File: config.mk
export PLATFORM = ihp-sg13g2
export DESIGN_NAME = dsp_cmd_sequencer_flat
export DESIGN_NICKNAME = d
export VERILOG_FILES = /design/src/rtl/dsp_cmd_sequencer_if.sv /design/src/rtl/dsp_cmd_sequencer.sv /design/src/flat_wrapper.sv
export SDC_FILE = /design/constraint.sdc
export NUM_CORES = 1
export LEC_CHECK = 0
export BUFFER_PORTS_ARGS = -buffer_cell sg13g2_buf_1
export CAP_MARGIN = 20
export CORE_ASPECT_RATIO = 0.7
export CORE_MARGIN = 25
export CORE_UTILIZATION = 55
export DETAILED_ROUTE_END_ITERATION = 8
export GPL_TIMING_DRIVEN = 0
export PLACE_DENSITY = 0.79
export RECOVER_POWER = 50
export SYNTH_ARGS = -nofsm -noshare
export SYNTH_HDL_FRONTEND = slang
export SYNTH_SLANG_ARGS = --single-unit
File: constraint.sdc
create_clock -name clk -period 1.7 [get_ports clk]
set_clock_uncertainty 0.1 [all_clocks]
set_input_delay 0.17 -clock clk [delete_from_list [all_inputs] [get_ports clk]]
set_output_delay 0.17 -clock clk [all_outputs]
set_load 0.005 [all_outputs]
File: src/rtl/dsp_cmd_sequencer_if.sv
// rtl/dsp_cmd_sequencer_if.sv - host command and dsp_core command port bundle
//
// Purpose: groups the host command handshake and the dsp_core command port
// of dsp_cmd_sequencer into one bundle.
//   slave  : the sequencer. It accepts host commands, drives the core command
//            strobes/targets and reports status.
//   master : the environment. It is the host/SPI decoder plus dsp_core, and
//            drives cmd_*, core_ready and reg_write_ack.
// Signals:
//   cmd_valid/cmd_ready, cmd_is_instr, cmd_block, cmd_reg, cmd_instr, cmd_val
//   core_ready, reg_write_ack
//   command_reg_write, command_instr_write, command_block_target,
//   command_reg_target, command_instr_write_val, command_reg_write_val
//   busy, fifo_count, err_timeout
// Register-address and instruction widths come from the dsp_core defines
// BLOCK_REG_ADDR_WIDTH / BLOCK_INSTR_WIDTH. Fallbacks are provided here.

`ifndef BLOCK_REG_ADDR_WIDTH
`define BLOCK_REG_ADDR_WIDTH 4
`endif
`ifndef BLOCK_INSTR_WIDTH
`define BLOCK_INSTR_WIDTH 32
`endif

interface dsp_cmd_sequencer_if #(
  parameter int data_width = 16,
  parameter int n_blocks   = 256,
  parameter int fifo_depth = 8
);
  localparam int blk_w = $clog2(n_blocks);
  localparam int cnt_w = $clog2(fifo_depth) + 1;

  // host side
  logic                            cmd_valid;
  logic                            cmd_ready;
  logic                            cmd_is_instr;
  logic [blk_w-1:0]                cmd_block;
  logic [`BLOCK_REG_ADDR_WIDTH-1:0] cmd_reg;
  logic [`BLOCK_INSTR_WIDTH-1:0]   cmd_instr;
  logic [data_width-1:0]           cmd_val;

  // dsp_core side
  logic                                   core_ready;
  logic                                   command_reg_write;
  logic                                   command_instr_write;
  logic [blk_w-1:0]                       command_block_target;
  logic [blk_w+`BLOCK_REG_ADDR_WIDTH-1:0] command_reg_target;
  logic [`BLOCK_INSTR_WIDTH-1:0]          command_instr_write_val;
  logic [data_width-1:0]                  command_reg_write_val;
  logic                                   reg_write_ack;

  // status
  logic             busy;
  logic [cnt_w-1:0] fifo_count;
  logic             err_timeout;

  modport slave (
    input  cmd_valid, cmd_is_instr, cmd_block, cmd_reg, cmd_instr, cmd_val,
    input  core_ready, reg_write_ack,
    output cmd_ready,
    output command_reg_write, command_instr_write, command_block_target,
    output command_reg_target, command_instr_write_val, command_reg_write_val,
    output busy, fifo_count, err_timeout
  );

  modport master (
    output cmd_valid, cmd_is_instr, cmd_block, cmd_reg, cmd_instr, cmd_val,
    output core_ready, reg_write_ack,
    input  cmd_ready,
    input  command_reg_write, command_instr_write, command_block_target,
    input  command_reg_target, command_instr_write_val, command_reg_write_val,
    input  busy, fifo_count, err_timeout
  );
endinterface

File: src/rtl/dsp_cmd_sequencer.sv
// rtl/dsp_cmd_sequencer.sv - serialises host reg/instr commands into the dsp_core command port
//
// Purpose: buffers host commands in a FIFO and issues them to dsp_core one at
// a time.
//   - Register writes hold command_reg_write high until reg_write_ack.
//   - Instruction writes pulse command_instr_write for one cycle once
//     core_ready is seen.
//   - Every command ends with a one-cycle gap with all strobes low, so the
//     core's edge detector always sees a fresh rising edge.
// Ports:
//   clk    : system clock
//   reset  : synchronous, active-high reset. It abandons any in-flight
//            command and flushes the FIFO.
//   bus    : dsp_cmd_sequencer_if.slave. Carries the host command handshake,
//            the core command port and the status outputs
//            (busy, fifo_count, err_timeout).
// Optional feature macro: CMD_SEQ_TIMEOUT_EN.
//   Defined     : the ack wait gives up after timeout_cycles cycles. It sets
//                 the sticky err_timeout flag and moves on.
//   Not defined : the ack wait is unbounded and err_timeout is tied low.

`ifndef BLOCK_REG_ADDR_WIDTH
`define BLOCK_REG_ADDR_WIDTH 4
`endif
`ifndef BLOCK_INSTR_WIDTH
`define BLOCK_INSTR_WIDTH 32
`endif

// Command FIFO.
//   - rdata always shows the head entry.
//   - The caller must not push while full or pop while empty.
module dsp_cmd_fifo #(
  parameter int width = 8,
  parameter int depth = 8
) (
  input  logic                  clk,
  input  logic                  reset,
  input  logic                  push,
  input  logic                  pop,
  input  logic [width-1:0]      wdata,
  output logic [width-1:0]      rdata,
  output logic [$clog2(depth):0] count,
  output logic                  full,
  output logic                  empty
);
  localparam int ptr_w = $clog2(depth);

  logic [width-1:0] mem [depth];
  logic [ptr_w-1:0] wr_ptr;
  logic [ptr_w-1:0] rd_ptr;

  assign rdata = mem[rd_ptr];
  assign full  = (count == (ptr_w + 1)'(depth));
  assign empty = (count == '0);

  // Storage needs no reset; only entries between the pointers are ever read.
  always_ff @(posedge clk) begin
    if (push) begin
      mem[wr_ptr] <= wdata;
    end
  end

  always_ff @(posedge clk) begin
    if (reset) begin
      wr_ptr <= '0;
      rd_ptr <= '0;
      count  <= '0;
    end else begin
      if (push) begin
        wr_ptr <= wr_ptr + 1'b1;
      end
      if (pop) begin
        rd_ptr <= rd_ptr + 1'b1;
      end
      case ({push, pop})
        2'b10:   count <= count + 1'b1;
        2'b01:   count <= count - 1'b1;
        default: count <= count;
      endcase
    end
  end
endmodule

module dsp_cmd_sequencer #(
  parameter int data_width     = 16,
  parameter int n_blocks       = 256,
  parameter int fifo_depth     = 8,
  parameter int timeout_cycles = 4096
) (
  input  logic                 clk,
  input  logic                 reset,
  dsp_cmd_sequencer_if.slave   bus
);
  localparam int blk_w = $clog2(n_blocks);
  localparam int reg_w = `BLOCK_REG_ADDR_WIDTH;
  localparam int ins_w = `BLOCK_INSTR_WIDTH;
  localparam int cnt_w = $clog2(fifo_depth) + 1;
  localparam int ent_w = 1 + blk_w + reg_w + ins_w + data_width;

  typedef enum logic [2:0] {
    IDLE,
    LOAD,
    INSTR_WAIT,
    REG_ASSERT,
    WAIT_ACK,
    GAP
  } state_t;

  state_t state;

  // FIFO plumbing
  logic [ent_w-1:0] fifo_wdata;
  logic [ent_w-1:0] fifo_rdata;
  logic             fifo_push;
  logic             fifo_pop;
  logic             fifo_full;
  logic             fifo_empty;
  logic [cnt_w-1:0] fifo_cnt;

  logic                  h_is_instr;
  logic [blk_w-1:0]      h_block;
  logic [reg_w-1:0]      h_reg;
  logic [ins_w-1:0]      h_instr;
  logic [data_width-1:0] h_val;

  // Registered command-port outputs and the type of the in-flight command
  logic                  cur_is_instr;
  logic                  reg_write_q;
  logic                  instr_write_q;
  logic [blk_w-1:0]      block_q;
  logic [reg_w-1:0]      reg_q;
  logic [ins_w-1:0]      instr_q;
  logic [data_width-1:0] val_q;

  assign fifo_wdata = {bus.cmd_is_instr, bus.cmd_block, bus.cmd_reg, bus.cmd_instr, bus.cmd_val};
  assign fifo_push  = bus.cmd_valid && !fifo_full;
  assign fifo_pop   = (state == IDLE) && !fifo_empty;
  assign {h_is_instr, h_block, h_reg, h_instr, h_val} = fifo_rdata;

  dsp_cmd_fifo #(
    .width (ent_w),
    .depth (fifo_depth)
  ) u_fifo (
    .clk   (clk),
    .reset (reset),
    .push  (fifo_push),
    .pop   (fifo_pop),
    .wdata (fifo_wdata),
    .rdata (fifo_rdata),
    .count (fifo_cnt),
    .full  (fifo_full),
    .empty (fifo_empty)
  );

  assign bus.cmd_ready               = !fifo_full;
  assign bus.command_reg_write       = reg_write_q;
  assign bus.command_instr_write     = instr_write_q;
  assign bus.command_block_target    = block_q;
  assign bus.command_reg_target      = {{blk_w{1'b0}}, reg_q};
  assign bus.command_instr_write_val = instr_q;
  assign bus.command_reg_write_val   = val_q;
  assign bus.busy                    = (state != IDLE) || !fifo_empty;
  assign bus.fifo_count              = fifo_cnt;

`ifdef CMD_SEQ_TIMEOUT_EN
  localparam logic [15:0] tmo_last = 16'(timeout_cycles - 1);
  logic [15:0] tmo_cnt;
  logic        err_q;
  assign bus.err_timeout = err_q;
`else
  localparam int unused_timeout = timeout_cycles;
  assign bus.err_timeout = 1'b0;
`endif

  // Command FSM.
  // The strobes are registered, so the instruction pulse is launched one
  // cycle after core_ready is sampled. In the normal flow INSTR_WAIT is
  // therefore the cycle in which the pulse is high. core_ready is a level
  // from the core, so it is still valid when the pulse lands.
  always_ff @(posedge clk) begin
    if (reset) begin
      state         <= IDLE;
      cur_is_instr  <= 1'b0;
      reg_write_q   <= 1'b0;
      instr_write_q <= 1'b0;
      block_q       <= '0;
      reg_q         <= '0;
      instr_q       <= '0;
      val_q         <= '0;
`ifdef CMD_SEQ_TIMEOUT_EN
      tmo_cnt       <= '0;
      err_q         <= 1'b0;
`endif
    end else begin
      case (state)
        IDLE: begin
          if (!fifo_empty) begin
            // Targets and values are frozen from here until the gap ends.
            cur_is_instr <= h_is_instr;
            block_q      <= h_block;
            reg_q        <= h_reg;
            instr_q      <= h_instr;
            val_q        <= h_val;
            state        <= LOAD;
          end
        end
        LOAD: begin
          if (cur_is_instr) begin
            instr_write_q <= bus.core_ready;
            state         <= INSTR_WAIT;
          end else begin
            reg_write_q <= 1'b1;
            state       <= REG_ASSERT;
          end
        end
        INSTR_WAIT: begin
          if (instr_write_q) begin
            instr_write_q <= 1'b0;
            state         <= GAP;
          end else if (bus.core_ready) begin
            instr_write_q <= 1'b1;
          end
        end
        REG_ASSERT: begin
          // A strobe-high cycle before acks are honoured, so a stale ack
          // cannot complete this write.
`ifdef CMD_SEQ_TIMEOUT_EN
          tmo_cnt <= '0;
`endif
          state <= WAIT_ACK;
        end
        WAIT_ACK: begin
          if (bus.reg_write_ack) begin
            reg_write_q <= 1'b0;
            state       <= GAP;
          end
`ifdef CMD_SEQ_TIMEOUT_EN
          else if (tmo_cnt == tmo_last) begin
            reg_write_q <= 1'b0;
            err_q       <= 1'b1;
            state       <= GAP;
          end else begin
            tmo_cnt <= tmo_cnt + 16'd1;
          end
`endif
        end
        GAP: begin
          state <= IDLE;
        end
        default: begin
          state <= IDLE;
        end
      endcase
    end
  end
endmodule

File: src/flat_wrapper.sv
// flat-port wrapper written by rule: the top's interface ports become plain ports
module dsp_cmd_sequencer_flat 
#(
  parameter int data_width     = 16,
  parameter int n_blocks       = 256,
  parameter int fifo_depth     = 8,
  parameter int timeout_cycles = 4096
)
  (clk, reset, bus_cmd_valid, bus_cmd_is_instr, bus_cmd_block, bus_cmd_reg, bus_cmd_instr, bus_cmd_val, bus_core_ready, bus_reg_write_ack, bus_cmd_ready, bus_command_reg_write, bus_command_instr_write, bus_command_block_target, bus_command_reg_target, bus_command_instr_write_val, bus_command_reg_write_val, bus_busy, bus_fifo_count, bus_err_timeout);
  dsp_cmd_sequencer_if #(.data_width(data_width), .n_blocks(n_blocks), .fifo_depth(fifo_depth)) bus_i ();
  input  logic clk;
  input  logic reset;
  input wire logic [$bits(bus_i.cmd_valid)-1:0] bus_cmd_valid;
  input wire logic [$bits(bus_i.cmd_is_instr)-1:0] bus_cmd_is_instr;
  input wire logic [$bits(bus_i.cmd_block)-1:0] bus_cmd_block;
  input wire logic [$bits(bus_i.cmd_reg)-1:0] bus_cmd_reg;
  input wire logic [$bits(bus_i.cmd_instr)-1:0] bus_cmd_instr;
  input wire logic [$bits(bus_i.cmd_val)-1:0] bus_cmd_val;
  input wire logic [$bits(bus_i.core_ready)-1:0] bus_core_ready;
  input wire logic [$bits(bus_i.reg_write_ack)-1:0] bus_reg_write_ack;
  output wire logic [$bits(bus_i.cmd_ready)-1:0] bus_cmd_ready;
  output wire logic [$bits(bus_i.command_reg_write)-1:0] bus_command_reg_write;
  output wire logic [$bits(bus_i.command_instr_write)-1:0] bus_command_instr_write;
  output wire logic [$bits(bus_i.command_block_target)-1:0] bus_command_block_target;
  output wire logic [$bits(bus_i.command_reg_target)-1:0] bus_command_reg_target;
  output wire logic [$bits(bus_i.command_instr_write_val)-1:0] bus_command_instr_write_val;
  output wire logic [$bits(bus_i.command_reg_write_val)-1:0] bus_command_reg_write_val;
  output wire logic [$bits(bus_i.busy)-1:0] bus_busy;
  output wire logic [$bits(bus_i.fifo_count)-1:0] bus_fifo_count;
  output wire logic [$bits(bus_i.err_timeout)-1:0] bus_err_timeout;
  assign bus_i.cmd_valid = bus_cmd_valid;
  assign bus_i.cmd_is_instr = bus_cmd_is_instr;
  assign bus_i.cmd_block = bus_cmd_block;
  assign bus_i.cmd_reg = bus_cmd_reg;
  assign bus_i.cmd_instr = bus_cmd_instr;
  assign bus_i.cmd_val = bus_cmd_val;
  assign bus_i.core_ready = bus_core_ready;
  assign bus_i.reg_write_ack = bus_reg_write_ack;
  assign bus_cmd_ready = bus_i.cmd_ready;
  assign bus_command_reg_write = bus_i.command_reg_write;
  assign bus_command_instr_write = bus_i.command_instr_write;
  assign bus_command_block_target = bus_i.command_block_target;
  assign bus_command_reg_target = bus_i.command_reg_target;
  assign bus_command_instr_write_val = bus_i.command_instr_write_val;
  assign bus_command_reg_write_val = bus_i.command_reg_write_val;
  assign bus_busy = bus_i.busy;
  assign bus_fifo_count = bus_i.fifo_count;
  assign bus_err_timeout = bus_i.err_timeout;
  dsp_cmd_sequencer #(.data_width(data_width), .n_blocks(n_blocks), .fifo_depth(fifo_depth), .timeout_cycles(timeout_cycles)) u_core (.clk(clk), .reset(reset), .bus(bus_i));
endmodule
File: ihp-sg13g2_excerpts/config.mk
# From ihp-sg13g2/config.mk (excerpt)
# The design's config.mk overrides what is set with ?=.
export DONT_USE_CELLS += \
sg13g2_lgcp_1 \
sg13g2_sighold \
sg13g2_slgcp_1 \
sg13g2_dfrbp_2
export MIN_ROUTING_LAYER    ?= Metal2
export MAX_ROUTING_LAYER    ?= Metal5
File: ihp-sg13g2_excerpts/tech.lef
# From ihp-sg13g2/lef/sg13g2_tech.lef (excerpt)
LAYER Metal2
  TYPE ROUTING ;
  DIRECTION VERTICAL ;
  PITCH 0.48 ;
  WIDTH 0.20 ;
END Metal2
LAYER Metal3
  TYPE ROUTING ;
  DIRECTION HORIZONTAL ;
  PITCH 0.42 ;
  WIDTH 0.20 ;
END Metal3
LAYER Metal4
  TYPE ROUTING ;
  DIRECTION VERTICAL ;
  PITCH 0.48 ;
  WIDTH 0.20 ;
END Metal4
LAYER Metal5
  TYPE ROUTING ;
  DIRECTION HORIZONTAL ;
  PITCH 0.42 ;
  WIDTH 0.20 ;
END Metal5
# From ihp-sg13g2/lef/sg13g2_stdcell.lef (excerpt)
SITE CoreSite
  CLASS CORE ;
  SIZE 0.48 BY 3.78 ;
END CoreSite
File: ihp-sg13g2_excerpts/setRC.tcl
# From ihp-sg13g2/setRC.tcl (excerpt)
# kohm/um and pF/um, for estimates until the routed wires are extracted.
set_layer_rc -layer Metal2 -resistance 2.53519E-03 -capacitance 1.69121E-04
set_layer_rc -layer Metal3 -resistance 1.54329E-03 -capacitance 1.82832E-04
set_layer_rc -layer Metal4 -resistance 6.31424E-04 -capacitance 1.66454E-04
set_layer_rc -layer Metal5 -resistance 6.84051E-04 -capacitance 8.57431E-05
set_wire_rc -signal -resistance 2.07259E-03 -capacitance 1.73072E-04
set_wire_rc -clock -resistance 2.48603E-03 -capacitance 1.44812E-04
File: ihp-sg13g2_excerpts/cells.lib
/* Parts of the Liberty data used for synthesis and timing (excerpt, values as in the source). It
   holds, for a selection of cell families, the type with the most total area after synthesis (run
   1). It also covers part of the worst setup path after synthesis (run 1). Some of that path's arcs
   have their delay table, with only the index points near the path's slews and loads. Where several
   tables fit an arc's edges, the slowest sets its delay; tables that set no delay on this path are
   left out. Other cells, attributes and tables are omitted. */
/* ihp-sg13g2/lib/sg13g2_stdcell_typ_1p20V_25C.lib */
library (sg13g2_stdcell_typ_1p20V_25C) {
  delay_model : table_lookup;
  capacitive_load_unit (1,pf);
  leakage_power_unit : "1pW";
  time_unit : "1ns";
  voltage_unit : "1V";
  input_threshold_pct_fall : 50;
  input_threshold_pct_rise : 50;
  nom_temperature : 25;
  nom_voltage : 1.2;
  output_threshold_pct_fall : 50;
  output_threshold_pct_rise : 50;
  slew_lower_threshold_pct_fall : 20;
  slew_lower_threshold_pct_rise : 20;
  slew_upper_threshold_pct_fall : 80;
  slew_upper_threshold_pct_rise : 80;
  operating_conditions (sg13g2_stdcell_typ_1p20V_25C) {
    process : 1;
    temperature : 25;
    voltage : 1.2;
  }
  lu_table_template (TIMING_DELAY_7x7ds1) {
    variable_1 : input_net_transition;
    variable_2 : total_output_net_capacitance;
  }
  cell (sg13g2_buf_8) {
    area : 23.5872;
    cell_leakage_power : 692.69;
    pin (X) {
      direction : "output";
      function : "A";
      timing () {
        related_pin : "A";
        timing_sense : positive_unate;
        timing_type : combinational;
        cell_rise (TIMING_DELAY_7x7ds1) {
          index_1 ("0.0186, 0.0966, 0.174, 0.3294");
          index_2 ("0.001, 0.1872");
          values ( \
            "0.0558704, 0.128711", \
            "0.0936785, 0.167695", \
            "0.118276, 0.194256", \
            "0.153844, 0.234287" \
          );
        }
      }
    }
    pin (A) {
      direction : "input";
      capacitance : 0.00856578;
    }
  }
  cell (sg13g2_dfrbpq_1) {
    area : 48.9888;
    cell_leakage_power : 510.516;
    pin (Q) {
      direction : "output";
      function : "IQ";
      timing () {
        related_pin : "CLK";
        timing_sense : non_unate;
        timing_type : rising_edge;
        cell_rise (TIMING_DELAY_7x7ds1) {
          index_1 ("0.0186, 0.0966");
          index_2 ("0.001, 0.0234");
          values ( \
            "0.156312, 0.221556", \
            "0.193883, 0.259702" \
          );
        }
      }
    }
    pin (CLK) {
      direction : "input";
      capacitance : 0.00276968;
    }
    pin (D) {
      direction : "input";
      capacitance : 0.00141962;
    }
    pin (RESET_B) {
      direction : "input";
      capacitance : 0.00508666;
    }
    ff (IQ,IQN) {
      clear : "RESET_B'";
      clocked_on : "CLK";
      next_state : "D";
    }
  }
  cell (sg13g2_mux2_1) {
    area : 18.144;
    cell_leakage_power : 246.339;
    pin (X) {
      direction : "output";
      function : "(!S*A0)+(S*A1)";
      timing () {
        related_pin : "S";
        timing_sense : negative_unate;
        timing_type : combinational;
        when : "(A0 * !A1)";
        cell_fall (TIMING_DELAY_7x7ds1) {
          index_1 ("0.0186, 0.0966");
          index_2 ("0.001, 0.0234");
          values ( \
            "0.138607, 0.204684", \
            "0.171992, 0.237997" \
          );
        }
      }
    }
    pin (A0) {
      direction : "input";
      capacitance : 0.00278055;
    }
    pin (A1) {
      direction : "input";
      capacitance : 0.00288461;
    }
    pin (S) {
      direction : "input";
      capacitance : 0.00505031;
    }
  }
  cell (sg13g2_nand2b_2) {
    area : 14.5152;
    pin (Y) {
      direction : "output";
      function : "!(!A_N*B)";
      timing () {
        related_pin : "A_N";
        timing_sense : positive_unate;
        timing_type : combinational;
        cell_rise (TIMING_DELAY_7x7ds1) {
          index_1 ("0.0186, 0.0966");
          index_2 ("0.001, 0.0468, 0.078");
          values ( \
            "0.0679004, 0.13623, 0.179769", \
            "0.107314, 0.176272, 0.219833" \
          );
        }
      }
    }
    pin (A_N) {
      direction : "input";
      capacitance : 0.00219968;
    }
    pin (B) {
      direction : "input";
      capacitance : 0.00561566;
    }
  }
  cell (sg13g2_nor4_2) {
    area : 21.7728;
    pin (Y) {
      direction : "output";
      function : "!(A+B+C+D)";
      timing () {
        related_pin : "D";
        timing_sense : negative_unate;
        timing_type : combinational;
        cell_rise (TIMING_DELAY_7x7ds1) {
          index_1 ("0.0186, 0.0966");
          index_2 ("0.001, 0.0468, 0.078");
          values ( \
            "0.0622659, 0.339914, 0.524625", \
            "0.0865372, 0.365531, 0.550956" \
          );
        }
      }
    }
    pin (A) {
      direction : "input";
      capacitance : 0.00575888;
    }
    pin (B) {
      direction : "input";
      capacitance : 0.00571716;
    }
    pin (C) {
      direction : "input";
      capacitance : 0.00567206;
    }
    pin (D) {
      direction : "input";
      capacitance : 0.00553397;
    }
  }
  cell (sg13g2_o21ai_1) {
    area : 9.072;
    cell_leakage_power : 126.64;
    pin (Y) {
      direction : "output";
      function : "!((A1+A2)*B1)";
      timing () {
        related_pin : "A1";
        timing_sense : negative_unate;
        timing_type : combinational;
        cell_fall (TIMING_DELAY_7x7ds1) {
          index_1 ("0.0186, 0.0966");
          index_2 ("0.001, 0.0234");
          values ( \
            "0.0463427, 0.141384", \
            "0.0732122, 0.176555" \
          );
        }
      }
    }
    pin (A1) {
      direction : "input";
      capacitance : 0.00337155;
    }
    pin (A2) {
      direction : "input";
      capacitance : 0.0033406;
    }
    pin (B1) {
      direction : "input";
      capacitance : 0.00320963;
    }
  }
  cell (sg13g2_or4_1) {
    area : 14.5152;
    cell_leakage_power : 124.109;
    pin (X) {
      direction : "output";
      function : "(A+B+C+D)";
    }
    pin (A) {
      direction : "input";
      capacitance : 0.00258785;
    }
    pin (B) {
      direction : "input";
      capacitance : 0.00249715;
    }
    pin (C) {
      direction : "input";
      capacitance : 0.00246439;
    }
    pin (D) {
      direction : "input";
      capacitance : 0.00238229;
    }
  }
}
The excerpt's cells in the synthesized netlist (run 1)
{"cell": "dfrbpq_1", "n": 564, "area_um2": 27629.7}
{"cell": "mux2_1", "n": 489, "area_um2": 8872.4}
{"cell": "buf_8", "n": 48, "area_um2": 1132.2}
{"cell": "or4_1", "n": 62, "area_um2": 899.9}
{"cell": "o21ai_1", "n": 67, "area_um2": 607.8}
{"cell": "nor4_2", "n": 5, "area_um2": 108.9}
{"cell": "nand2b_2", "n": 1, "area_um2": 14.5}
{"cell": "types not in the excerpt (32)", "n": 493, "area_um2": 8712.6}
{"cell": "total", "n": 1729, "area_um2": 47978.1}

Slew, load and delay along the worst setup path after synthesis (run 1)
No wires, ideal clock.
{"block": "synth_launch", "path_kind": "register to register", "launch_clk_at_ns": 0.0000}
{"cell": "dfrbpq_1", "arc": "CLK -> Q", "edges": "rise -> rise", "in_slew_ns": 0.0000, "load_pF": 0.0137, "cell_delay_ns": 0.1843, "t_out_ns": 0.1843}
{"cell": "buf_8", "arc": "A -> X", "edges": "rise -> rise", "in_slew_ns": 0.0659, "load_pF": 0.0192, "cell_delay_ns": 0.0860, "t_out_ns": 0.2703}
{"cell": "nand2b_2", "arc": "A_N -> Y", "edges": "rise -> rise", "in_slew_ns": 0.0253, "load_pF": 0.0099, "cell_delay_ns": 0.0846, "t_out_ns": 0.3549}
{"cell": "o21ai_1", "arc": "A1 -> Y", "edges": "rise -> fall", "in_slew_ns": 0.0382, "load_pF": 0.0036, "cell_delay_ns": 0.0642, "t_out_ns": 0.4190}
{"cell": "buf_4", "arc": "A -> X", "edges": "fall -> fall", "in_slew_ns": 0.0430, "load_pF": 0.0294, "cell_delay_ns": 0.0939, "t_out_ns": 0.5130}
{"cell": "nor4_2", "arc": "D -> Y", "edges": "fall -> rise", "in_slew_ns": 0.0377, "load_pF": 0.0087, "cell_delay_ns": 0.1150, "t_out_ns": 0.6280}
{"cell": "buf_8", "arc": "A -> X", "edges": "rise -> rise", "in_slew_ns": 0.1377, "load_pF": 0.0574, "cell_delay_ns": 0.1294, "t_out_ns": 0.7574}
{"cell": "buf_8", "arc": "A -> X", "edges": "rise -> rise", "in_slew_ns": 0.0462, "load_pF": 0.0510, "cell_delay_ns": 0.0889, "t_out_ns": 0.8464}
{"cell": "mux2_1", "arc": "S -> X", "edges": "rise -> fall", "in_slew_ns": 0.0396, "load_pF": 0.0014, "cell_delay_ns": 0.1489, "t_out_ns": 0.9952}
{"block": "synth_path_end", "t_arrival_ns": 0.9952, "t_required_ns": 1.4779, "setup_slack_ns": 0.4827}

==> results.md, run 1 <==
- Post-synthesis mux area share: 28.2%
- Final estimated routing congestion in global placement: 0.461
- Worst min-delay path class: in -> reg
- Net load switching power: 0.00893 W
- Measured slew at the worst slew-check pin: 449 ps
- Reg2reg path depth: 8
- Most frequent cells in the layout: sg13g2_tiehi, sg13g2_dfrbpq_1, sg13g2_mux2_1
- Share of final-layout standard cells stronger than drive strength 1: 12.7%
- Cell area after layout: 59300 sq um
- Chip width: 403 um
- Power density relative to cell area: 731 nW/um^2
- Largest fanout on the critical path: 8
- Placeable core region: 85200 sq um
- Master cell of the clock root buffer: sg13g2_buf_16
- YS warnings: 1
- Area fraction in compound gates after synthesis: 1.66%
- Setup crit end kind: register
- Number of core rows: 64
- Average wire per cell in the routed design: 39.7 um
- Req. time, crit path: 1790 ps
- Die span in y: 297 um
- Clock sink count: 564
- Antenna violations before repair: 0
- Final critical-path share of the clock period: 99.4%
- Max clock buf depth: 3
- H-Tree Level Count: 4
- Startpoint type of the worst setup path: register
- Maximum frequency from static timing analysis: 0.592 GHz
- Xor-xnor portion of the synthesized cell area: 0.151%
- Proportion of power drawn by combinational gates: 18.7%
- Tightest hold margin: 53.4 ps
- Full die area: 120000 sq um
- Number of violations reported at the end of detailed-routing iteration 0: 926
- Internal Power: 0.0344 W
- Arrival @ worst endpoint: 1780 ps
- RSZ-0062 raised after global routing: true
- Post-layout worst setup margin: 9.92 ps
- Worst-case vdd ir drop: 0.0190 V
- Maximum number of pins on one net before global-route repair: 17
- Initial Utilization: 56.3%
- Number of global-route vias before repair: 17284
- Pins over their fanout limit: 1
- Overflow left after global routing: 0
- Count of port buffers added during placement: 70
- Utilization of the core after routing: 69.6%
- Clock group share of total power: 28.6%
- Count of nets left with antenna violations after detail routing: 0
- Global-route wire length before repair: 150000 um
- Final HPWL from detailed placement: 79000 um
- Most common cell after layout, fill and taps aside: sg13g2_tiehi
- Post-placement cell area: 53500 sq um
- Post-synthesis simple-gate area fraction: 5.26%
- CTS tree: done
- Final-report max-slew violation count: 0
- Total CTS buffers: 88
- Flops & latches, synth: 564
- Final Hold Viols: 0
- Total routed wirelength: 104000 um
- Proportion of total power due to net switching: 20.6%
- Cells after synthesis: 1729
- Mean area per synthesized cell: 27.7 sq um
- Number of max-cap violations: 0
- Io pins: 143
- Portion of the post-synthesis area used by sequential elements: 57.6%
- Final layout net count: 2684
- Remaining routing DRC violations: 0
- Failing checks: max-fanout violations
- Via count: 16225
- Distinct cell type count after synthesis: 39
- Clock transition at the registers of the reported paths: 30 ps
- Status: complete, but fails checks
- Path type of the worst setup path: reg -> reg
- First-pass DRT Iterations: 5
- Skew-Pair Late Insertion Delay: 320 ps
- Minimum clock period after layout: 1690 ps
- Dominant combinational cell family by area after synthesis: multiplexers
- Tap cell instance count: 0
- Post-Synthesis Cell Area: 48000 sq um
- Number of antenna diodes: 0
- Number of instances on the worst hold path: 2
- Proportion of power drawn by flip-flops and latches: 52.8%
- Synthesis-to-finish area growth: 23.6%
- Setup violators final: 0
- Leakage power figure: 2140 nW
- Worst relative slew slack: 82.1%
- Setup slack at placement: -507 ps
- Via density per instance: 6.18
- Overall fraction of global-route tracks in use: 11.1%
power by group through the flow:
stage                     Combinational [W]  Sequential, W  Clock (W)
after floorplan                     0.00519         0.0226          0
after global placement              0.00698         0.0228          0
after detailed placement            0.00751         0.0230          0
after CTS                           0.00783         0.0228     0.0124
after global routing                0.00866         0.0230     0.0129
final                               0.00809         0.0229     0.0124
state kept, by name (all words and copies together), names as in the netlist:
signal,cells
u_core.bus.command_block_target,8
u_core.bus.command_instr_write,1
u_core.bus.command_instr_write_val,32
u_core.bus.command_reg_write,1
u_core.bus.command_reg_write_val,16
u_core.cur_is_instr,1
u_core.reg_q,4
u_core.state,3
u_core.u_fifo.count,4
u_core.u_fifo.mem,488
u_core.u_fifo.rd_ptr,3
u_core.u_fifo.wr_ptr,3
critical path: stages (launching register included):
cell             delay [ps]
sg13g2_dfrbpq_1         190
sg13g2_buf_8             90
sg13g2_buf_8             80
sg13g2_buf_2            150
sg13g2_buf_2            180
sg13g2_buf_8            150
sg13g2_mux4_1           320
sg13g2_o21ai_1          210
sg13g2_nor3_1            80
logic make-up after synthesis:
group	Yosys count
xor gates and xnor gates	5
muxes	611
buffers and inverters	219
other	2
and+or+nand+nor	245
DFF	564
AOI/OAI and AO/OA	83
routing by layer:
layer	wire length [um]	up-vias	GRT usage (%)	share of wire, %
Metal1	-	8120	-	-
Metal2	54900	7742	26.5	53
Metal3	46600	354	18.4	45
Metal4	2800	9	0.344	2.7
Metal5	76	-	0	0.073
stage by stage:
| step | cells | power (W) | setup TNS (ps) |
|---|---|---|---|
| after CTS | 2621 | 0.0431 | 0 |
| final | 2626 | 0.0433 | 0 |
| after detailed placement | 2491 | 0.0305 | -73050 |
| after floorplan | 2300 | 0.0278 | 0 |
| after global routing | 2626 | 0.0446 | -10.4 |
| after global placement | 2370 | 0.0298 | 0 |
final cells by class:
cell class / instances / area [sq um]
Timing Repair Buffer: 228 / 2710
Inverter: 4 / 21.8
Multi-Input combinational cell: 944 / 16900
Fill cell: 3389 / 25900
Buffer: 215 / 3450
Sequential cell: 564 / 27600
Tie cell: 573 / 4160
Clock buffer: 97 / 4400
Clock inverter: 1 / 10.9
path summary, 6_finish.rpt:
kind	end	slack, ps	startpoint
min reg2reg	u_core.bus.command_reg_write_val[12]$_SDFFE_PP0P_	200	u_core.bus.command_reg_write_val[12]$_SDFFE_PP0P_
max	u_core.bus.command_instr_write_val[24]$_SDFFE_PP0P_	10	u_core.u_fifo.rd_ptr[1]$_SDFFE_PP0P_
max reg2reg	u_core.bus.command_instr_write_val[24]$_SDFFE_PP0P_	10	u_core.u_fifo.rd_ptr[1]$_SDFFE_PP0P_
min	u_core.u_fifo.mem[5][40]$_DFFE_PP_	50	bus_cmd_instr[24]
timing repair:
item,CTS,global route
endpoints found under the setup margin,443,430
endpoints found under the hold margin,104,1
pin swaps,8,14
setup buffers,5,4
hold buffers,27,1
gates resized for setup,147,63
Yosys cell counts (all sizes together):
cell type    n  area (sq um)
mux2       489          8870
nor3        64           588
nand2b       4          41.7
or4         62           900
dfrbpq     564         27600
a22oi        3          32.5
o21ai       67           608
or2          4          36.3
nand3        5          45.4
buf        215          3400
nand2        7          50.8
a221oi       4          58.1
nand3b       2          25.4
nand4        3          32.7
xnor2        2          29.0
nor2        76           559
a21oi        6          59.9
inv          4          21.8
and3         2          25.4
nor2b        5          49.0
or3          2          25.4
mux4       122          4650
nor4         6           120
and2         3          27.2
xor2         3          43.5
tielo        1          7.26
a21o         3          38.1
tiehi        1          7.26
(Power assumes the default switching activity.)
==> run 2, diff against run 1 <==
--- a/config.mk
+++ b/config.mk
@@ -7,12 +7,14 @@
 export LEC_CHECK = 0
 export BUFFER_PORTS_ARGS = -buffer_cell sg13g2_buf_1
 export CAP_MARGIN = 20
+export CELL_PAD_IN_SITES_DETAIL_PLACEMENT = 0
+export CELL_PAD_IN_SITES_GLOBAL_PLACEMENT = 1
 export CORE_ASPECT_RATIO = 0.7
 export CORE_MARGIN = 25
-export CORE_UTILIZATION = 55
+export CORE_UTILIZATION = 53
 export DETAILED_ROUTE_END_ITERATION = 8
 export GPL_TIMING_DRIVEN = 0
-export PLACE_DENSITY = 0.79
+export PLACE_DENSITY = 0.91
 export RECOVER_POWER = 50
 export SYNTH_ARGS = -nofsm -noshare
 export SYNTH_HDL_FRONTEND = slang
==> results.md, run 2 (same netlist as run 1, synthesis figures left out) <==
- Most common cell after layout, fill and taps aside: sg13g2_tiehi (unchanged)
- Max incr delay on CP: 310 ps (was 320 ps)
- Pins over their fanout limit: 1 (unchanged)
- Critical path's most frequent cell: sg13g2_buf_1 (was sg13g2_buf_8)
- Final HPWL from detailed placement: 79300 um (was 79000 um)
- Final critical-path share of the clock period: 98.8% (was 99.4%)
- Remaining routing DRC violations: 0 (unchanged)
- H-Tree Level Count: 4 (unchanged)
- Maximum frequency from static timing analysis: 0.595 GHz (was 0.592 GHz)
- Master cell of the clock root buffer: sg13g2_buf_16 (unchanged)
- Tightest hold margin: 48.4 ps (was 53.4 ps)
- Power density relative to cell area: 734 nW/um^2 (was 731 nW/um^2)
- Flip-flop count of the largest register after layout: 488 (unchanged)
- Clock sink count: 564 (unchanged)
- Number of antenna diodes: 0 (unchanged)
- R2R Path Start: u_core.u_fifo.rd_ptr[0]$_SDFFE_PP0P_ (was u_core.u_fifo.rd_ptr[1]$_SDFFE_PP0P_)
- Minimum clock period after layout: 1680 ps (was 1690 ps)
- Placeable core region: 89600 sq um (was 85200 sq um)
- Tap cell instance count: 0 (unchanged)
- Global-route wire length before repair: 150000 um (about the same)
- Leakage power figure: 2400 nW (was 2140 nW)
- CTS tree: done (unchanged)
- Chip width: 410 um (was 403 um)
- Path type of the worst setup path: reg -> reg (unchanged)
- Number of violations reported at the end of detailed-routing iteration 0: 895 (was 926)
- Overall fraction of global-route tracks in use: 10.9% (was 11.1%)
- Setup violators final: 0 (unchanged)
- Startpoint type of the worst setup path: register (unchanged)
- Via count: 16247 (was 16225)
- Buf/Inv on CP: 4 (was 5)
- Worst-case vdd ir drop: 0.00980 V (was 0.0190 V)
- Final layout net count: 2694 (was 2684)
- Measured slew at the worst slew-check pin: 423 ps (was 449 ps)
- Post-layout worst setup margin: 20.0 ps (was 9.92 ps)
- Register bank with the most flops: u_core.u_fifo.mem (unchanged)
- Final Hold Viols: 0 (unchanged)
- Share of final-layout standard cells stronger than drive strength 1: 12.5% (was 12.7%)
- Start point of the worst hold path: bus_cmd_reg[1] (was bus_cmd_instr[24])
- Reg2Reg Setup Slack: 20 ps (was 10 ps)
- Endpoint of the lowest-slack register-to-register path: u_core.bus.command_reg_write_val[7]$_SDFFE_PP0P_ (was u_core.bus.command_instr_write_val[24]$_SDFFE_PP0P_)
- Setup crit end kind: register (unchanged)
- Arrival @ worst endpoint: 1760 ps (was 1780 ps)
- Number of filler cells placed in the layout: 3789 (was 3389)
- Skew-Pair Late Insertion Delay: 330 ps (was 320 ps)
- Count of port buffers added during placement: 70 (unchanged)
- Maximum number of pins on one net before global-route repair: 17 (unchanged)
- Cell-by-cell listing of the critical path: buf_2 > buf_1 > buf_1 > buf_1 > or4_1 > o21ai_1 > nor3_1 (was buf_8 > buf_8 > buf_2 > buf_2 > buf_8 > mux4_1 > o21ai_1 > nor3_1)
- Synthesis-to-finish area growth: 23.6% (about the same)
- Status: complete, but fails checks (unchanged)
- Antenna violations before repair: 0 (unchanged)
- Count of nets left with antenna violations after detail routing: 0 (unchanged)
- Total routed wirelength: 105000 um (was 104000 um)
- Die span in y: 302 um (was 297 um)
- Initial Utilization: 53.6% (was 56.3%)
- Overflow left after global routing: 0 (unchanged)
- Full die area: 124000 sq um (was 120000 sq um)
- Reg2reg path depth: 7 (was 8)
- Total CTS buffers: 88 (unchanged)
- Worst relative slew slack: 83.1% (was 82.1%)
- Average wire per cell in the routed design: 40.0 um (was 39.7 um)
- Number of instances on the worst hold path: 2 (unchanged)
- Worst Hold Path EP: u_core.u_fifo.mem[3][49]$_DFFE_PP_ (was u_core.u_fifo.mem[5][40]$_DFFE_PP_)
- Largest fanout on the critical path: 8 (unchanged)
- Most frequent cells in the layout: sg13g2_tiehi, sg13g2_dfrbpq_1, sg13g2_mux2_1 (unchanged)
- First-pass DRT Iterations: 5 (unchanged)
- Failing checks: max-fanout violations (unchanged)
- Via density per instance: 6.16 (was 6.18)
- Slowest library cell on the worst path: sg13g2_buf_1 (was sg13g2_mux4_1)
- Final-report max-slew violation count: 0 (unchanged)
- Io pins: 143 (unchanged)
- Kind of cell adding the most delay to the critical path: buffers and inverters (unchanged)
- Number of max-cap violations: 0 (unchanged)
- Final estimated routing congestion in global placement: 0.456 (was 0.461)
- Clock transition at the registers of the reported paths: 30 ps (about the same)
- Number of core rows: 66 (was 64)
- Worst min-delay path class: in -> reg (unchanged)
- Req. time, crit path: 1780 ps (was 1790 ps)
- Setup slack at placement: -497 ps (was -507 ps)
- Number of global-route vias before repair: 17399 (was 17284)
- Max clock buf depth: 3 (unchanged)
## run 2: cell count changes in the layout (fill, tap and decap cells not counted), moves of 13 or more
cell,delta
sg13g2_buf_8,-13
sg13g2_buf_2,+20
sg13g2_buf_4,-13
sg13g2_dlygate4sd3_1,+15
## run 2: metal layers
| layer | GRT usage [%] | wire length (um) |
|---|---|---|
| Metal2 | 26.4 | 55900 |
| Metal3 | 17.7 | 46200 |
| Metal4 | 0.501 | 2890 |
| Metal5 | 0.0551 | 326 |
## run 2: area by class of cell
| class | instances | area [sq um] | area share (%) |
|---|---|---|---|
| tie | 573 | 4160 | 7.01 |
| buffer | 215 | 3330 | 5.62 |
| multi-input combinational | 944 | 16900 | 28.6 |
| timing repair buffer | 238 | 2800 | 4.72 |
| clock buffer | 97 | 4400 | 7.42 |
| inverter | 4 | 21.8 | 0.0367 |
| sequential | 564 | 27600 | 46.6 |
| clock inverter | 1 | 10.9 | 0.0184 |
## run 2: how the worst max path moves through the flow
| stage | from | endpoint | slack [ps] | cells past startpoint |
|---|---|---|---|---|
| finish | u_core.u_fifo.rd_ptr[0]$_SDFFE_PP0P_ | u_core.bus.command_reg_write_val[7]$_SDFFE_PP0P_ | 20 | 7 |
| floorplan | u_core.u_fifo.count[0]$_SDFFE_PP0P_ | u_core.u_fifo.mem[2][0]$_DFFE_PP_ | 480 | 8 |
| global route | u_core.state[1]$_SDFFE_PP0P_ | u_core.bus.command_reg_write_val[5]$_SDFFE_PP0P_ | -20 | 11 |
| CTS | u_core.u_fifo.rd_ptr[1]$_SDFFE_PP0P_ | u_core.bus.command_instr_write_val[6]$_SDFFE_PP0P_ | 0.7 | 8 |
| global placement | u_core.u_fifo.rd_ptr[2]$_SDFFE_PP0P_ | u_core.bus.command_instr_write_val[19]$_SDFFE_PP0P_ | 100 | 6 |
| detailed placement | u_core.u_fifo.rd_ptr[1]$_SDFFE_PP0P_ | u_core.bus.command_instr_write_val[19]$_SDFFE_PP0P_ | -500 | 8 |
## run 2: power by group
part | switching (W) | total [W] | internal [W]
clock | 0.00413 | 0.0124 | 0.00828
combinational | 0.00387 | 0.00823 | 0.00436
sequential | 0.00103 | 0.0229 | 0.0218
total | 0.00903 | 0.0435 | 0.0345
## run 2: what timing repair did
item / 4_1_cts / 5_1_grt
setup buffers: 2 / 2
resized for setup: 112 / 84
endpoints found under the hold margin: 168 / 0
hold buffers: 43 / 0
pin swaps: 5 / 12
endpoints found under the setup margin: 279 / 355
## run 2: per-stage QoR
step | instances | power [W] | cell area [sq um] | TNS, ps | util [%]
final | 2636 | 0.0435 | 59300 | 0 | 66.2
after global routing | 2636 | 0.0447 | 59300 | -24.1 | 66.2
after CTS | 2634 | 0.0432 | 59000 | 0 | 65.9
after detailed placement | 2491 | 0.0305 | 53500 | -40280 | 59.7
after global placement | 2370 | 0.0298 | 52600 | 0 | 58.8
after floorplan | 2300 | 0.0278 | 52100 | 0 | -
==> run 3, diff against run 2 <==
--- a/config.mk
+++ b/config.mk
@@ -7,14 +7,13 @@
 export LEC_CHECK = 0
 export BUFFER_PORTS_ARGS = -buffer_cell sg13g2_buf_1
 export CAP_MARGIN = 20
-export CELL_PAD_IN_SITES_DETAIL_PLACEMENT = 0
-export CELL_PAD_IN_SITES_GLOBAL_PLACEMENT = 1
 export CORE_ASPECT_RATIO = 0.7
 export CORE_MARGIN = 25
-export CORE_UTILIZATION = 53
+export CORE_UTILIZATION = 55
 export DETAILED_ROUTE_END_ITERATION = 8
 export GPL_TIMING_DRIVEN = 0
-export PLACE_DENSITY = 0.91
+export MAX_ROUTING_LAYER = Metal4
+export PLACE_DENSITY = 0.85
 export RECOVER_POWER = 50
 export SYNTH_ARGS = -nofsm -noshare
 export SYNTH_HDL_FRONTEND = slang
==> results.md, run 3 (same netlist as run 1, synthesis figures left out) <==
- Tap cell instance count: 0 (unchanged)
- Proportion of power drawn by combinational gates: 19.1% (was 18.9%)
- Worst min-delay path class: in -> reg (unchanged)
- Setup violators final: 1 (was 0)
- Placeable core region: 85200 sq um (was 89600 sq um)
- Overall fraction of global-route tracks in use: 15.6% (was 10.9%)
- Share of final-layout standard cells stronger than drive strength 1: 12.8% (was 12.5%)
- Register bank with the most flops: u_core.u_fifo.mem (unchanged)
- Maximum frequency from static timing analysis: 0.582 GHz (was 0.595 GHz)
- Utilization of the core after routing: 69.4% (was 66.2%)
- Number of core rows: 64 (was 66)
- CTS tree: done (unchanged)
- Tightest hold margin: 43.1 ps (was 48.4 ps)
- Initial Utilization: 56.3% (was 53.6%)
- Most frequent cells in the layout: sg13g2_tiehi, sg13g2_dfrbpq_1, sg13g2_mux2_1 (unchanged)
- Die span in y: 297 um (was 302 um)
- Worst Hold Path EP: u_core.u_fifo.mem[7][47]$_DFFE_PP_ (was u_core.u_fifo.mem[3][49]$_DFFE_PP_)
- Largest fanout on the critical path: 8 (unchanged)
- Worst-case vdd ir drop: 0.0114 V (was 0.00980 V)
- Endpoint of the lowest-slack register-to-register path: u_core.bus.command_instr_write_val[24]$_SDFFE_PP0P_ (was u_core.bus.command_reg_write_val[7]$_SDFFE_PP0P_)
- Metal3 wirelength from detailed routing: 46900 um (was 46200 um)
- Synthesis-to-finish area growth: 23.4% (was 23.6%)
- Global-route wire length before repair: 152000 um (was 150000 um)
- Count of port buffers added during placement: 70 (unchanged)
- Count of nets left with antenna violations after detail routing: 0 (unchanged)
- Metal2 wire length: 56500 um (was 55900 um)
- Io pins: 143 (unchanged)
- Via count: 16500 (was 16247)
- Net load switching power: 0.00915 W (was 0.00903 W)
- Power density relative to cell area: 738 nW/um^2 (was 734 nW/um^2)
- Startpoint type of the worst setup path: register (unchanged)
- Arrival @ worst endpoint: 1810 ps (was 1760 ps)
- Start point of the worst hold path: bus_cmd_instr[31] (was bus_cmd_reg[1])
- Req. time, crit path: 1800 ps (was 1780 ps)
- Antenna violations before repair: 0 (unchanged)
- Total routed wirelength: 107000 um (was 105000 um)
- Maximum number of pins on one net before global-route repair: 17 (unchanged)
- Number of global-route vias before repair: 17469 (was 17399)
- Clock group share of total power: 28.5% (about the same)
- Clock sink count: 564 (unchanged)
- Final-report max-slew violation count: 0 (unchanged)
- Post-layout worst setup margin: -17.8 ps (was 20.0 ps)
- Setup slack at placement: -495 ps (was -497 ps)
- Final layout net count: 2679 (was 2694)
- Proportion of total power due to net switching: 20.9% (was 20.8%)
- Overflow left after global routing: 0 (unchanged)
- Cell total after placement: 2491 (unchanged)
- Setup crit end kind: register (unchanged)
- Final critical-path share of the clock period: 101% (was 98.8%)
- Full die area: 120000 sq um (was 124000 sq um)
- Status: complete, but fails checks (unchanged)
- Chip width: 403 um (was 410 um)
- Number of violations reported at the end of detailed-routing iteration 0: 921 (was 895)
- Most common cell after layout, fill and taps aside: sg13g2_tiehi (unchanged)
- Clock transition at the registers of the reported paths: 30 ps (about the same)
- Pins over their fanout limit: 1 (unchanged)
- Remaining routing DRC violations: 0 (unchanged)
- Max clock buf depth: 3 (unchanged)
- Final estimated routing congestion in global placement: 0.574 (was 0.456)
- Internal Power: 0.0345 W (about the same)
- Master cell of the clock root buffer: sg13g2_buf_16 (unchanged)
- Final cell count without fillers: 2621 (was 2636)
- Proportion of power drawn by flip-flops and latches: 52.4% (was 52.6%)
- Worst relative slew slack: 84.2% (was 83.1%)
- R2R Path Start: u_core.u_fifo.rd_ptr[1]$_SDFFE_PP0P_ (was u_core.u_fifo.rd_ptr[0]$_SDFFE_PP0P_)
- Measured slew at the worst slew-check pin: 397 ps (was 423 ps)
- Number of antenna diodes: 0 (unchanged)
- Number of instances on the worst hold path: 2 (unchanged)
- Flip-flop count of the largest register after layout: 488 (unchanged)
- Average wire per cell in the routed design: 40.7 um (was 40.0 um)
- Reg2reg path depth: 8 (was 7)
- Total CTS buffers: 88 (unchanged)
- First-pass DRT Iterations: 5 (unchanged)
- Skew-Pair Late Insertion Delay: 330 ps (about the same)
- Total Power Consumption: 0.0437 W (was 0.0435 W)
- Final HPWL from detailed placement: 80200 um (was 79300 um)
- Failing checks: max-fanout violations, negative setup slack (was max-fanout violations)
- Reg2Reg Setup Slack: -20 ps (was 20 ps)
- Leakage power figure: 2160 nW (was 2400 nW)
- Minimum clock period after layout: 1720 ps (was 1680 ps)
- Final Hold Viols: 0 (unchanged)
- Via density per instance: 6.30 (was 6.16)
- Path type of the worst setup path: reg -> reg (unchanged)
- H-Tree Level Count: 4 (unchanged)
- Number of max-cap violations: 0 (unchanged)
- Routed length on Metal4: 3260 um (was 2890 um)
[run 3: how the worst max path moves through the flow]
stage | end | slack (ps) | startpoint
3_3_place_gp | u_core.bus.command_instr_write_val[1]$_SDFFE_PP0P_ | 120 | u_core.u_fifo.rd_ptr[1]$_SDFFE_PP0P_
4_1_cts | u_core.bus.command_reg_write_val[5]$_SDFFE_PP0P_ | 0.4 | u_core.u_fifo.rd_ptr[1]$_SDFFE_PP0P_
5_1_grt | u_core.u_fifo.mem[7][32]$_DFFE_PP_ | -7 | u_core.u_fifo.count[2]$_SDFFE_PP0P_
2_1_floorplan | u_core.u_fifo.mem[2][0]$_DFFE_PP_ | 480 | u_core.u_fifo.count[0]$_SDFFE_PP0P_
6_report | u_core.bus.command_instr_write_val[24]$_SDFFE_PP0P_ | -20 | u_core.u_fifo.rd_ptr[1]$_SDFFE_PP0P_
3_5_place_dp | u_core.bus.command_instr_write_val[12]$_SDFFE_PP0P_ | -500 | u_core.u_fifo.rd_ptr[1]$_SDFFE_PP0P_
[run 3: repair_timing]
action | 4_1_cts | 5_1_grt
setup buffers | 3 | 5
gates resized for setup | 127 | 63
hold buffers | 25 | 0
endpoints found under the setup margin | 444 | 391
pin swaps | 8 | 13
endpoints found under the hold margin | 96 | 0
[run 3: final cells by class]
class	instances	area (sq um)
clock buffers	97	4400
multi-input cells	944	16900
inverters	4	21.8
clock inverters	1	10.9
flip-flops and latches	564	27600
plain buffers	214	3430
repair buffers	224	2610
fillers	3367	26000
tie cells	573	4160
[run 3: power by group through the flow]
stage               Combinational (W)  Clock (W)  Sequential [W]
floorplan                     0.00519          0          0.0226
global route                  0.00892     0.0129          0.0231
CTS                           0.00796     0.0124          0.0229
global placement              0.00697          0          0.0228
detailed placement            0.00757          0          0.0230
finish                        0.00836     0.0124          0.0229
[run 3: critical path: stages (launching register included)]
cell and delay (ps):
sg13g2_dfrbpq_1 190, sg13g2_buf_8 100, sg13g2_buf_8 80, sg13g2_buf_2 160
sg13g2_buf_2 180, sg13g2_buf_8 150, sg13g2_mux4_1 320, sg13g2_o21ai_1 230
sg13g2_nor3_1 80
[run 3: metrics by stage]
stage          cell area [sq um]  TNS, ps
6_report                   59200    -17.8
5_1_grt                    59200    -13.0
4_1_cts                    58700        0
3_5_place_dp               53500   -60570
3_3_place_gp               52600        0
2_1_floorplan              52100        0
[run 3: routing by layer]
| metal | share of wire (%) | vias up | GRT usage [%] |
|---|---|---|---|
| Metal5 | 0 | - | - |
| Metal3 | 44 | 427 | 18.3 |
| Metal4 | 3.1 | 0 | 0.187 |
| Metal1 | - | 8128 | - |
| Metal2 | 53 | 7945 | 27.6 |
